This design was run with a modified .lib file in place of the original IHP SG13G2 PDK's. Gate delays, capacitances and power were changed (see the excerpt below), so these are not the results of the original IHP SG13G2. The PDK's .lef, .gds and wire RC files are unchanged.

## config.mk

```make
export PLATFORM = ihp-sg13g2
export DESIGN_NAME = regfile_mp
export DESIGN_NICKNAME = d
export VERILOG_FILES = /design/src/rtl/regfile_pkg.sv /design/src/rtl/regfile_rd_port.sv /design/src/rtl/regfile_mp.sv
export SDC_FILE = /design/constraint.sdc
export NUM_CORES = 2
export LEC_CHECK = 0
export BUFFER_PORTS_ARGS = -buffer_cell sg13g2_buf_4
export CELL_PAD_IN_SITES_DETAIL_PLACEMENT = 1
export CELL_PAD_IN_SITES_GLOBAL_PLACEMENT = 1
export CORE_ASPECT_RATIO = 1.75
export CORE_MARGIN = 17
export CORE_UTILIZATION = 35
export CTS_CLUSTER_DIAMETER = 200
export CTS_CLUSTER_SIZE = 7
export DETAILED_ROUTE_END_ITERATION = 7
export LIB_FILES = /design/modified/sg13g2_stdcell_typ_1p20V_25C.lib
export PLACE_DENSITY_LB_ADDON = 0.05
export SLEW_MARGIN = 10
export SYNTH_ARGS = -nofsm -noshare
export SYNTH_HDL_FRONTEND = slang
export SYNTH_HIERARCHICAL = 1
export SYNTH_SLANG_ARGS = --single-unit
```

## constraint.sdc

```tcl
create_clock -name clk -period 1.8 [get_ports clk]
set_input_delay 0.27 -clock clk [delete_from_list [all_inputs] [get_ports clk]]
set_output_delay 0.27 -clock clk [all_outputs]
set_load 0.05 [all_outputs]
```

## src/rtl/regfile_pkg.sv

```systemverilog
// Shared types and helpers for the multi-read-port register file.
package regfile_pkg;

  typedef enum logic {
    ST_CLEAR,
    ST_RUN
  } state_t;

  function automatic int unsigned depth_of(input int unsigned addr_w);
    return 32'd1 << addr_w;
  endfunction

endpackage

```

## src/rtl/regfile_rd_port.sv

```systemverilog
// One read mux: ready mask, hardwired-zero rule, optional write bypass.
module regfile_rd_port
  import regfile_pkg::*;
#(
  parameter int unsigned DATA_W   = 32,
  parameter int unsigned ADDR_W   = 5,
  parameter int unsigned BYPASS   = 1,
  parameter int unsigned ZERO_REG = 1
) (
  input  logic              ready,
  input  logic [ADDR_W-1:0] addr,
  input  logic [DATA_W-1:0] stored,
  input  logic              wr_commit,
  input  logic [ADDR_W-1:0] wr_addr,
  input  logic [DATA_W-1:0] wr_data,
  output logic [DATA_W-1:0] data
);

  always_comb begin
    data = stored;
    if (!ready)
      data = '0;
    else if (ZERO_REG != 0 && addr == '0)
      data = '0;
    else if (BYPASS != 0 && wr_commit && wr_addr == addr)
      data = wr_data;
  end

endmodule

```

## src/rtl/regfile_mp.sv

```systemverilog
// Parametrised register file with reset-time clearing sweep, N read ports and a debug port.
module regfile_mp
  import regfile_pkg::*;
#(
  parameter int unsigned DATA_W   = 32,
  parameter int unsigned ADDR_W   = 5,
  parameter int unsigned NUM_RD   = 2,
  parameter int unsigned BYPASS   = 1,
  parameter int unsigned ZERO_REG = 1
) (
  input  logic                     clk,
  input  logic                     startin,
  input  logic [NUM_RD*ADDR_W-1:0] rd_addr,
  output logic [NUM_RD*DATA_W-1:0] rd_data,
  input  logic                     wr_en,
  input  logic [ADDR_W-1:0]        wr_addr,
  input  logic [DATA_W-1:0]        wr_data,
  input  logic [ADDR_W-1:0]        dbg_addr,
  output logic [DATA_W-1:0]        dbg_data,
  output logic                     ready,
  output logic                     clr_done
);

  localparam int unsigned DEPTH = depth_of(ADDR_W);

  state_t            state, state_nx;
  logic [ADDR_W-1:0] ptr, ptr_nx;
  logic              clr_done_nx;
  logic              wr_commit;
  logic              mem_we;
  logic [ADDR_W-1:0] mem_wa;
  logic [DATA_W-1:0] mem_wd;

  // No reset on storage: the sweep zeroes it so it can map onto RAM.
  logic [DATA_W-1:0] mem [DEPTH];

  assign ready = (state == ST_RUN);

  always_comb begin
    state_nx    = state;
    ptr_nx      = ptr;
    clr_done_nx = 1'b0;
    mem_we      = 1'b0;
    mem_wa      = wr_addr;
    mem_wd      = wr_data;
    wr_commit   = (state == ST_RUN) && !startin && wr_en &&
                  !(ZERO_REG != 0 && wr_addr == '0);
    if (!startin) begin
      case (state)
        ST_CLEAR: begin
          mem_we = 1'b1;
          mem_wa = ptr;
          mem_wd = '0;
          ptr_nx = ptr + 1'b1;
          if (ptr == '1) begin
            state_nx    = ST_RUN;
            clr_done_nx = 1'b1;
          end
        end
        ST_RUN: mem_we = wr_commit;
        default: state_nx = ST_CLEAR;
      endcase
    end
  end

  always_ff @(posedge clk) begin
    if (startin) begin
      state    <= ST_CLEAR;
      ptr      <= '0;
      clr_done <= 1'b0;
    end else begin
      state    <= state_nx;
      ptr      <= ptr_nx;
      clr_done <= clr_done_nx;
    end
  end

  always_ff @(posedge clk) begin
    if (mem_we)
      mem[mem_wa] <= mem_wd;
  end

  for (genvar i = 0; i < NUM_RD; i++) begin : g_rd
    regfile_rd_port #(
      .DATA_W  (DATA_W),
      .ADDR_W  (ADDR_W),
      .BYPASS  (BYPASS),
      .ZERO_REG(ZERO_REG)
    ) u_rd (
      .ready    (ready),
      .addr     (rd_addr[i*ADDR_W +: ADDR_W]),
      .stored   (mem[rd_addr[i*ADDR_W +: ADDR_W]]),
      .wr_commit(wr_commit),
      .wr_addr  (wr_addr),
      .wr_data  (wr_data),
      .data     (rd_data[i*DATA_W +: DATA_W])
    );
  end

  regfile_rd_port #(
    .DATA_W  (DATA_W),
    .ADDR_W  (ADDR_W),
    .BYPASS  (0),
    .ZERO_REG(ZERO_REG)
  ) u_dbg (
    .ready    (ready),
    .addr     (dbg_addr),
    .stored   (mem[dbg_addr]),
    .wr_commit(wr_commit),
    .wr_addr  (wr_addr),
    .wr_data  (wr_data),
    .data     (dbg_data)
  );

endmodule

```

## ihp-sg13g2_excerpts/config.mk

```make
# Some lines of ihp-sg13g2/config.mk
# A value set with ?= is a default, which the design's own settings replace.
export DONT_USE_CELLS += \
sg13g2_lgcp_1 \
sg13g2_sighold \
sg13g2_slgcp_1 \
sg13g2_dfrbp_2
export IO_PLACER_V ?= Metal2
export IO_PLACER_H ?= Metal3
export MIN_ROUTING_LAYER    ?= Metal2
export MAX_ROUTING_LAYER    ?= Metal5
```

## ihp-sg13g2_excerpts/tech.lef

```lef
# Some lines of ihp-sg13g2/lef/sg13g2_tech.lef
LAYER Metal2
  TYPE ROUTING ;
  DIRECTION VERTICAL ;
  PITCH 0.48 ;
  WIDTH 0.20 ;
END Metal2
LAYER Metal3
  TYPE ROUTING ;
  DIRECTION HORIZONTAL ;
  PITCH 0.42 ;
  WIDTH 0.20 ;
END Metal3
LAYER Metal4
  TYPE ROUTING ;
  DIRECTION VERTICAL ;
  PITCH 0.48 ;
  WIDTH 0.20 ;
END Metal4
LAYER Metal5
  TYPE ROUTING ;
  DIRECTION HORIZONTAL ;
  PITCH 0.42 ;
  WIDTH 0.20 ;
END Metal5
# Some lines of ihp-sg13g2/lef/sg13g2_stdcell.lef
SITE CoreSite
  CLASS CORE ;
  SIZE 0.48 BY 3.78 ;
END CoreSite
```

## ihp-sg13g2_excerpts/setRC.tcl

```tcl
# Some lines of ihp-sg13g2/setRC.tcl
# Resistance in kohm and capacitance in pF, per um of wire. Final timing uses extracted values instead.
set_layer_rc -layer Metal2 -resistance 2.53519E-03 -capacitance 1.69121E-04
set_layer_rc -layer Metal3 -resistance 1.54329E-03 -capacitance 1.82832E-04
set_layer_rc -layer Metal4 -resistance 6.31424E-04 -capacitance 1.66454E-04
set_layer_rc -layer Metal5 -resistance 6.84051E-04 -capacitance 8.57431E-05
set_wire_rc -signal -resistance 2.07259E-03 -capacitance 1.73072E-04
set_wire_rc -clock -resistance 2.48603E-03 -capacitance 1.44812E-04
```

## ihp-sg13g2_excerpts/modified/cells.lib

```liberty
/* Modified .lib (not the original IHP SG13G2 values) */
/* Excerpt of the modified library that the flow read. Cells: for some kinds of gate, the type with
   the most total area after synthesis. Some cells of the worst setup path after synthesis are
   included. Delay tables are given for some arcs of that path, cut to the rows and columns near its
   slews and loads. Further tables are examples, with their first few index points only. Everything
   else is left out. */
/* /design/modified/sg13g2_stdcell_typ_1p20V_25C.lib (modified) */
library (sg13g2_stdcell_typ_1p20V_25C) {
  delay_model : table_lookup;
  capacitive_load_unit (1,pf);
  leakage_power_unit : "1pW";
  time_unit : "1ns";
  voltage_unit : "1V";
  nom_voltage : 1.2;
  power_lut_template (POWER_7x7ds1) {
    variable_1 : input_transition_time;
    variable_2 : total_output_net_capacitance;
  }
  lu_table_template (TIMING_DELAY_7x7ds1) {
    variable_1 : input_net_transition;
    variable_2 : total_output_net_capacitance;
  }
  power_lut_template (passive_POWER_7x1ds1) {
    variable_1 : input_transition_time;
  }
  cell (sg13g2_a21oi_1) {
    area : 9.072;
    cell_leakage_power : 124.78;
    pin (Y) {
      direction : "output";
      function : "!((A1*A2)+B1)";
      timing () {
        related_pin : "A1";
        timing_sense : negative_unate;
        timing_type : combinational;
        cell_rise (TIMING_DELAY_7x7ds1) {
          index_1 ("0.0186, 0.0966");
          index_2 ("0.001, 0.0234");
          values ( \
            "0.0487866, 0.185851", \
            "0.0755537, 0.219608" \
          );
        }
      }
    }
    pin (A1) {
      direction : "input";
      capacitance : 0.00277281;
    }
    pin (A2) {
      direction : "input";
      capacitance : 0.00280553;
    }
    pin (B1) {
      direction : "input";
      capacitance : 0.00264803;
    }
  }
  cell (sg13g2_and2_1) {
    area : 9.072;
    cell_leakage_power : 174.765;
    pin (X) {
      direction : "output";
      function : "(A*B)";
      timing () {
        related_pin : "A";
        timing_sense : positive_unate;
        timing_type : combinational;
        cell_rise (TIMING_DELAY_7x7ds1) {
          index_1 ("0.0186, 0.0966");
          index_2 ("0.001, 0.0234, 0.039");
          values ( \
            "0.0629826, 0.128328, 0.169846", \
            "0.0935628, 0.159833, 0.201278" \
          );
        }
      }
    }
    pin (A) {
      direction : "input";
      capacitance : 0.00249171;
    }
    pin (B) {
      direction : "input";
      capacitance : 0.0024854;
    }
  }
  cell (sg13g2_buf_1) {
    area : 7.2576;
    cell_leakage_power : 162.166;
    pin (X) {
      direction : "output";
      function : "A";
      internal_power () {
        related_pin : "A";
        rise_power (POWER_7x7ds1) {
          index_1 ("0.0186, 0.0966, 0.174");
          index_2 ("0.001, 0.0234, 0.039");
          values ( \
            "0.00622872, 0.00667562, 0.00666414", \
            "0.00593292, 0.00629923, 0.00638294", \
            "0.00597433, 0.00624305, 0.00625245" \
          );
        }
      }
    }
    pin (A) {
      direction : "input";
      capacitance : 0.00205968;
    }
  }
  cell (sg13g2_buf_2) {
    area : 9.072;
    pin (X) {
      direction : "output";
      function : "A";
      timing () {
        related_pin : "A";
        timing_sense : positive_unate;
        timing_type : combinational;
        cell_rise (TIMING_DELAY_7x7ds1) {
          index_1 ("0.0186, 0.0966, 0.174");
          index_2 ("0.001, 0.0468");
          values ( \
            "0.044294, 0.0996996", \
            "0.0738716, 0.130131", \
            "0.0930091, 0.150439" \
          );
        }
      }
    }
    pin (A) {
      direction : "input";
      capacitance : 0.00238353;
    }
  }
  cell (sg13g2_dfrbpq_1) {
    area : 48.9888;
    cell_leakage_power : 684.091;
    pin (Q) {
      direction : "output";
      function : "IQ";
      timing () {
        related_pin : "CLK";
        timing_sense : non_unate;
        timing_type : rising_edge;
        cell_rise (TIMING_DELAY_7x7ds1) {
          index_1 ("0.0186, 0.0966, 0.174");
          index_2 ("0.001, 0.0234");
          values ( \
            "0.148496, 0.210478", \
            "0.184189, 0.246717", \
            "0.208574, 0.270987" \
          );
        }
      }
    }
    pin (CLK) {
      direction : "input";
      capacitance : 0.00304665;
      internal_power () {
        rise_power (passive_POWER_7x1ds1) {
          index_1 ("0.0186, 0.0966, 0.174");
          values ( \
            "0.0122619, 0.0118332, 0.0118625" \
          );
        }
      }
    }
    pin (D) {
      direction : "input";
      capacitance : 0.00156158;
    }
    pin (RESET_B) {
      direction : "input";
      capacitance : 0.00559533;
    }
    ff (IQ,IQN) {
      clear : "RESET_B'";
      clocked_on : "CLK";
      next_state : "D";
    }
  }
  cell (sg13g2_inv_1) {
    area : 5.4432;
    cell_leakage_power : 73.7137;
    pin (Y) {
      direction : "output";
      function : "!(A)";
      timing () {
        related_pin : "A";
        timing_sense : negative_unate;
        timing_type : combinational;
        cell_rise (TIMING_DELAY_7x7ds1) {
          index_1 ("0.0186, 0.0966");
          index_2 ("0.001, 0.0234, 0.039");
          values ( \
            "0.0164518, 0.0679175, 0.10251", \
            "0.0318667, 0.101903, 0.137874" \
          );
        }
      }
    }
    pin (A) {
      direction : "input";
      capacitance : 0.00272408;
    }
  }
  cell (sg13g2_mux2_1) {
    area : 18.144;
    pin (X) {
      direction : "output";
      function : "(!S*A0)+(S*A1)";
      timing () {
        related_pin : "A1";
        timing_sense : positive_unate;
        timing_type : combinational;
        cell_rise (TIMING_DELAY_7x7ds1) {
          index_1 ("0.0186, 0.0966");
          index_2 ("0.001, 0.0234");
          values ( \
            "0.0458659, 0.0912528", \
            "0.0662656, 0.112667" \
          );
        }
      }
    }
    pin (A0) {
      direction : "input";
      capacitance : 0.00316983;
    }
    pin (A1) {
      direction : "input";
      capacitance : 0.00328846;
    }
    pin (S) {
      direction : "input";
      capacitance : 0.00575735;
    }
  }
  cell (sg13g2_mux4_1) {
    area : 38.1024;
    cell_leakage_power : 381.279;
    pin (X) {
      direction : "output";
      function : "(A0*(!S0*!S1))+(A1*(S0*!S1))+(A2*(!S0*S1))+(A3*(S0*S1))";
      internal_power () {
        related_pin : "S1";
        rise_power (POWER_7x7ds1) {
          index_1 ("0.0186, 0.0966");
          index_2 ("0.001, 0.0234, 0.039");
          values ( \
            "0.0101136, 0.0105205, 0.0105827", \
            "0.0105126, 0.0110055, 0.0110379" \
          );
        }
      }
    }
    pin (A0) {
      direction : "input";
      capacitance : 0.00317194;
    }
    pin (A1) {
      direction : "input";
      capacitance : 0.0031461;
    }
    pin (A2) {
      direction : "input";
      capacitance : 0.0031704;
    }
    pin (A3) {
      direction : "input";
      capacitance : 0.0032408;
    }
    pin (S0) {
      direction : "input";
      capacitance : 0.00940361;
    }
    pin (S1) {
      direction : "input";
      capacitance : 0.00572058;
    }
  }
  cell (sg13g2_nand2_1) {
    area : 7.2576;
    cell_leakage_power : 60.9342;
    pin (Y) {
      direction : "output";
      function : "!(A*B)";
      timing () {
        related_pin : "A";
        timing_sense : negative_unate;
        timing_type : combinational;
        cell_fall (TIMING_DELAY_7x7ds1) {
          index_1 ("0.0186, 0.0966, 0.174");
          index_2 ("0.001, 0.0234, 0.039");
          values ( \
            "0.0205015, 0.0844166, 0.12776", \
            "0.0359932, 0.112607, 0.15652", \
            "0.0447254, 0.136815, 0.183729" \
          );
        }
      }
    }
    pin (A) {
      direction : "input";
      capacitance : 0.00378057;
    }
    pin (B) {
      direction : "input";
      capacitance : 0.00390134;
    }
  }
  cell (sg13g2_nor2b_1) {
    area : 9.072;
    cell_leakage_power : 200.597;
    pin (Y) {
      direction : "output";
      function : "!(A+!B_N)";
      timing () {
        related_pin : "A";
        timing_sense : negative_unate;
        timing_type : combinational;
        cell_rise (TIMING_DELAY_7x7ds1) {
          index_1 ("0.0186, 0.0966");
          index_2 ("0.001, 0.0234");
          values ( \
            "0.0218996, 0.104215", \
            "0.0361175, 0.126083" \
          );
        }
      }
    }
    pin (A) {
      direction : "input";
      capacitance : 0.00274807;
    }
    pin (B_N) {
      direction : "input";
      capacitance : 0.00212997;
    }
  }
  cell (sg13g2_o21ai_1) {
    area : 9.072;
    cell_leakage_power : 125.374;
    pin (Y) {
      direction : "output";
      function : "!((A1+A2)*B1)";
      timing () {
        related_pin : "A2";
        timing_sense : negative_unate;
        timing_type : combinational;
        cell_rise (TIMING_DELAY_7x7ds1) {
          index_1 ("0.0186, 0.0966");
          index_2 ("0.039, 0.0648");
          values ( \
            "0.333448, 0.516141", \
            "0.370507, 0.553322" \
          );
        }
      }
    }
    pin (A1) {
      direction : "input";
      capacitance : 0.0034727;
    }
    pin (A2) {
      direction : "input";
      capacitance : 0.00344082;
    }
    pin (B1) {
      direction : "input";
      capacitance : 0.00330592;
    }
  }
  cell (sg13g2_or4_1) {
    area : 14.5152;
    cell_leakage_power : 112.939;
    pin (X) {
      direction : "output";
      function : "(A+B+C+D)";
      timing () {
        related_pin : "A";
        timing_sense : positive_unate;
        timing_type : combinational;
        cell_rise (TIMING_DELAY_7x7ds1) {
          index_1 ("0.0186, 0.0966, 0.174");
          index_2 ("0.001, 0.0234");
          values ( \
            "0.055391, 0.112497", \
            "0.0907166, 0.147697", \
            "0.115127, 0.17312" \
          );
        }
      }
    }
    pin (A) {
      direction : "input";
      capacitance : 0.00256197;
    }
    pin (B) {
      direction : "input";
      capacitance : 0.00247218;
    }
    pin (C) {
      direction : "input";
      capacitance : 0.00243975;
    }
    pin (D) {
      direction : "input";
      capacitance : 0.00235847;
    }
  }
  cell (sg13g2_tiehi) {
    area : 7.2576;
    cell_leakage_power : 45.2916;
    pin (L_HI) {
      direction : "output";
      function : "1";
    }
  }
  cell (sg13g2_xor2_1) {
    area : 14.5152;
    cell_leakage_power : 177.424;
    pin (X) {
      direction : "output";
      function : "(A^B)";
      timing () {
        related_pin : "A";
        timing_sense : non_unate;
        timing_type : combinational;
        cell_rise (TIMING_DELAY_7x7ds1) {
          index_1 ("0.0186, 0.0966, 0.174");
          index_2 ("0.001, 0.0234, 0.039");
          values ( \
            "0.0499173, 0.162067, 0.238878", \
            "0.0742387, 0.190202, 0.267263", \
            "0.0891225, 0.213886, 0.291592" \
          );
        }
      }
    }
    pin (A) {
      direction : "input";
      capacitance : 0.00580272;
    }
    pin (B) {
      direction : "input";
      capacitance : 0.00518697;
    }
  }
}
```

The following results are with the modified .lib, not the original.
The excerpt's cells in the synthesized netlist
- instances and area (cell ; number ; area (µm²)):
    dfrbpq_1 ; 1031 ; 50507.5
    mux4_1 ; 889 ; 33873.0
    mux2_1 ; 591 ; 10723.1
    buf_1 ; 1088 ; 7896.3
    o21ai_1 ; 593 ; 5379.7
    nand2_1 ; 655 ; 4753.7
    buf_2 ; 270 ; 2449.4
    and2_1 ; 95 ; 861.8
    nor2b_1 ; 94 ; 852.8
    a21oi_1 ; 87 ; 789.3
    xor2_1 ; 11 ; 159.7
    inv_1 ; 27 ; 147.0
    or4_1 ; 2 ; 29.0
    tiehi ; 1 ; 7.3
    types not in the excerpt (20) ; 599 ; 10547.2
    all cells ; 6033 ; 128976.7

Worst setup path after synthesis, arc by arc
Ideal clock, no wire load.
- kind: input port to output port
- arrival at the input port: 0.2700 ns
- arcs (cell ; pins ; edges ; input slew (ns) ; output load (pF) ; cell delay (ns)):
    buf_2 ; A->X ; rise->rise ; 0.0000 ; 0.0150 ; 0.0540
    buf_8 ; A->X ; rise->rise ; 0.0327 ; 0.0436 ; 0.0628
    buf_4 ; A->X ; rise->rise ; 0.0281 ; 0.0935 ; 0.1198
    buf_4 ; A->X ; rise->rise ; 0.0845 ; 0.0976 ; 0.1465
    buf_8 ; A->X ; rise->rise ; 0.0880 ; 0.0579 ; 0.0886
    mux4_1 ; S1->X ; rise->rise ; 0.0351 ; 0.0032 ; 0.0534
    mux4_1 ; A0->X ; rise->rise ; 0.0227 ; 0.0033 ; 0.0915
    mux2_1 ; A1->X ; rise->rise ; 0.0244 ; 0.0038 ; 0.0531
    nand2_1 ; A->Y ; rise->fall ; 0.0218 ; 0.0032 ; 0.0276
    o21ai_1 ; A2->Y ; fall->rise ; 0.0305 ; 0.0500 ; 0.4170
- arrival time: 1.3843 ns
- required time: 1.5300 ns
- path slack: 0.1457 ns

The following results are with the modified .lib, not the original.
==> results.json <==
{
  "slew_headroom_pct": 68.7,
  "finClkSkew_ns": 0.0127,
  "drc_errors": 0,
  "worstSkewPairLatency_ns": 0.31,
  "cp_data_arrival_time_ns": 1.89,
  "rows": 211,
  "dp_cells": 6594,
  "cp_num_cells": 11,
  "crit_path_max_incr_delay_ns": 0.61,
  "place_area_um2": 133000,
  "grt_pass1_wl_um": 530000,
  "antenna_found_initial": 11,
  "max_freq_ghz": 0.463,
  "crit_fanout": 7,
  "cap_violations": 0,
  "tns_ns": -0.562,
  "power.leakage_nw": 12000,
  "vdd_drop_max_v": 0.0197,
  "numCtsBuffers": 189,
  "violations": "fanout limit, setup timing",
  "setup_violations": 3,
  "cts_tree": "done",
  "wirelength_um": 395000,
  "cts-root-buf": "buf_16",
  "routedWlPerCell_um": 56.9,
  "die_h_um": 837,
  "htreeDepth": 5,
  "muxShareOfSynthArea_pct": 34.6,
  "grt_pass1_vias": 50800,
  "vias": 48900,
  "cts.sinks": 1031,
  "die_area_um2": 413000,
  "io_buffer_count": 152,
  "ys_ff_latch": 1031,
  "initial_core_util_pct": 35.3,
  "required_ns": 1.53,
  "cp-end-kind": "primary output",
  "syn_area_per_cell_um2": 21.4,
  "rsz0062_at_grt": "yes",
  "synth-simple-area-share_pct": 6.40,
  "cp_common_cell": "buf_8",
  "worst_pin_slew_ns": 0.784,
  "nNetsFinal": 6979,
  "yosysSeqAreaShare_pct": 39.2,
  "synth_comb_area_leader": "multiplexers",
  "critPathKind": "input port to primary output",
  "ys.flop_type": "dfrbpq_1",
  "hold_viol": 0,
  "dp_hpwl_um": 312000,
  "dr.pass1.iters": 4,
  "path_cells": "buf_4 > buf_8 > buf_8 > buf_8 > mux4_1 > mux4_1 > mux2_2 > nand2_2 > o21ai_1 > buf_2 > buf_8",
  "crit_family": "compound AO/OA/AOI/OAI gates",
  "drive_above_1_share_pct": 19.5,
  "cp_slowest_cell": "o21ai_1",
  "synth_xor_area_share_pct": 0.158,
  "min_path_type": "input port to flop",
  "grt_max_degree": 9,
  "overflow": 0,
  "clk_pin_slew_ns": 0.02,
  "stdcell_count": 6943,
  "fin_crit_ns": 2.16,
  "timing.hold.ws_ns": 0.165,
  "slew_violations": 0,
  "dp_slack_ns": -0.788,
  "taps": 0,
  "cp-start-kind": "input port",
  "r2r_cells": 29,
  "io_pins": 153,
  "viasPerCell": 7.05,
  "clock_path_buffers": 4,
  "setup_ws_ns": -0.358,
  "status": "complete, but fails checks",
  "area_delta_synth_final_pct": 13.0,
  "hold_depth": 3,
  "drt_iter0_drc": 3270,
  "syn_inst": 6033,
  "gp_congestion": 0.489,
  "netlist_area_um2": 129000,
  "yosysWarnings": 6,
  "core_um2": 366000,
  "min_period_over_period_pct": 120,
  "nFillCells": 23300,
  "antenna_left": 0,
  "design_area_um2": 146000,
  "drv_fanout": 2,
  "power_density_nw_per_um2": 542,
  "cp.buffers_inverters": 6,
  "die_w_um": 493,
  "grt.total_usage_pct": 12.0,
  "yosysUniqueCellTypes": 34,
  "synth-compound-area-share_pct": 5.70
}
-- where the power goes --
part	switching (mW)	internal [mW]	total, mW
clock network	8.33	17.8	26.2
logic	4.00	7.55	11.5
registers	2.37	39.0	41.3
total	14.7	64.3	79.1
-- worst paths after layout --
kind	from	end	slack, ns
setup / recovery	rd_addr[2]	rd_data[12]	-0.36
hold / removal	wr_data[5]	mem[3][5]	0.16
setup reg to reg	mem[29][24]	mem[29][24]	-0.06
hold reg to reg	mem[2][29]	mem[2][29]	0.28
-- cell families after synthesis --
| kind of cell | after synthesis |
|---|---|
| flip-flops | 1031 |
| AND/OR/NAND/NOR | 1017 |
| other | 1 |
| multiplexers | 1480 |
| buffers and inverters | 1717 |
| AO/OA/AOI/OAI | 773 |
| XOR/XNOR | 14 |
-- registers in the layout (all words and copies together) (netlist names) --
name and cells:
mem 1024, clr_done 1, ready 1, ptr 5
-- worst register-to-register path, delay by kind of cell (launching register included) --
family	cells	stage delay, ns
buffers and inverters	28	1.50
flip-flops	1	0.19
multiplexers	1	0.06
-- stage by stage --
step / total power, mW / utilization (%)
finish: 79.1 / 39.9
global route: 81.0 / 39.8
CTS: 79.0 / 39.5
detailed placement: 52.7 / 36.5
global placement: 52.6 / 36.5
floorplan: 50.5 / -
-- layout by cell type (no fill, tap or decap), drive strengths merged, types with 33 or more instances in the layout --
cell    Yosys  routed
buf      1690    1558
mux4      889     889
a21oi     117     117
nand4      66      66
nand2b     33      33
nor2b      94      94
o21ai     593     593
mux2      591     591
dfrbpq   1031    1031
nand2     655     655
tiehi       1    1031
and2       95      95
a22oi      45      45
-- metal layers --
| metal | wire (µm) | track usage, % | up-vias |
|---|---|---|---|
| Metal1 | - | - | 23700 |
| Metal2 | 224000 | 31.4 | 24200 |
| Metal3 | 160000 | 17.6 | 989 |
| Metal4 | 11300 | 0.545 | 10 |
| Metal5 | 52 | 0 | - |
-- timing repair --
item	in CTS	in global routing
pin swaps	50	68
hold buffers	4	0
cloned	0	0
setup endpoints to repair	82	97
setup buffers	68	82
resized for setup	301	161
endpoints found under the hold margin	4	0
-- synth_stat cells (all sizes together), types with 18 or more instances --
cell	count	area, µm²
buf	1690	17900
a21oi	117	1220
nand4	66	719
inv	27	147
mux4	889	33900
o21ai	593	5380
nand3	18	163
nand2	655	4750
and2	95	862
a22oi	45	488
nor2	27	200
dfrbpq	1031	50500
nand2b	33	365
mux2	591	10700
nor2b	94	853
-- area by class of cell --
type	instances	area (µm²)	area share, %
multi-input cells	3284	60600	41.6
inverters	27	161	0.111
diodes	8	43.5	0.0299
flip-flops and latches	1031	50900	34.9
tie cells	1031	7480	5.13
clock buffers	202	9160	6.29
repair buffers	1360	17400	11.9
No activity file was read; power rests on OpenSTA's default activity.
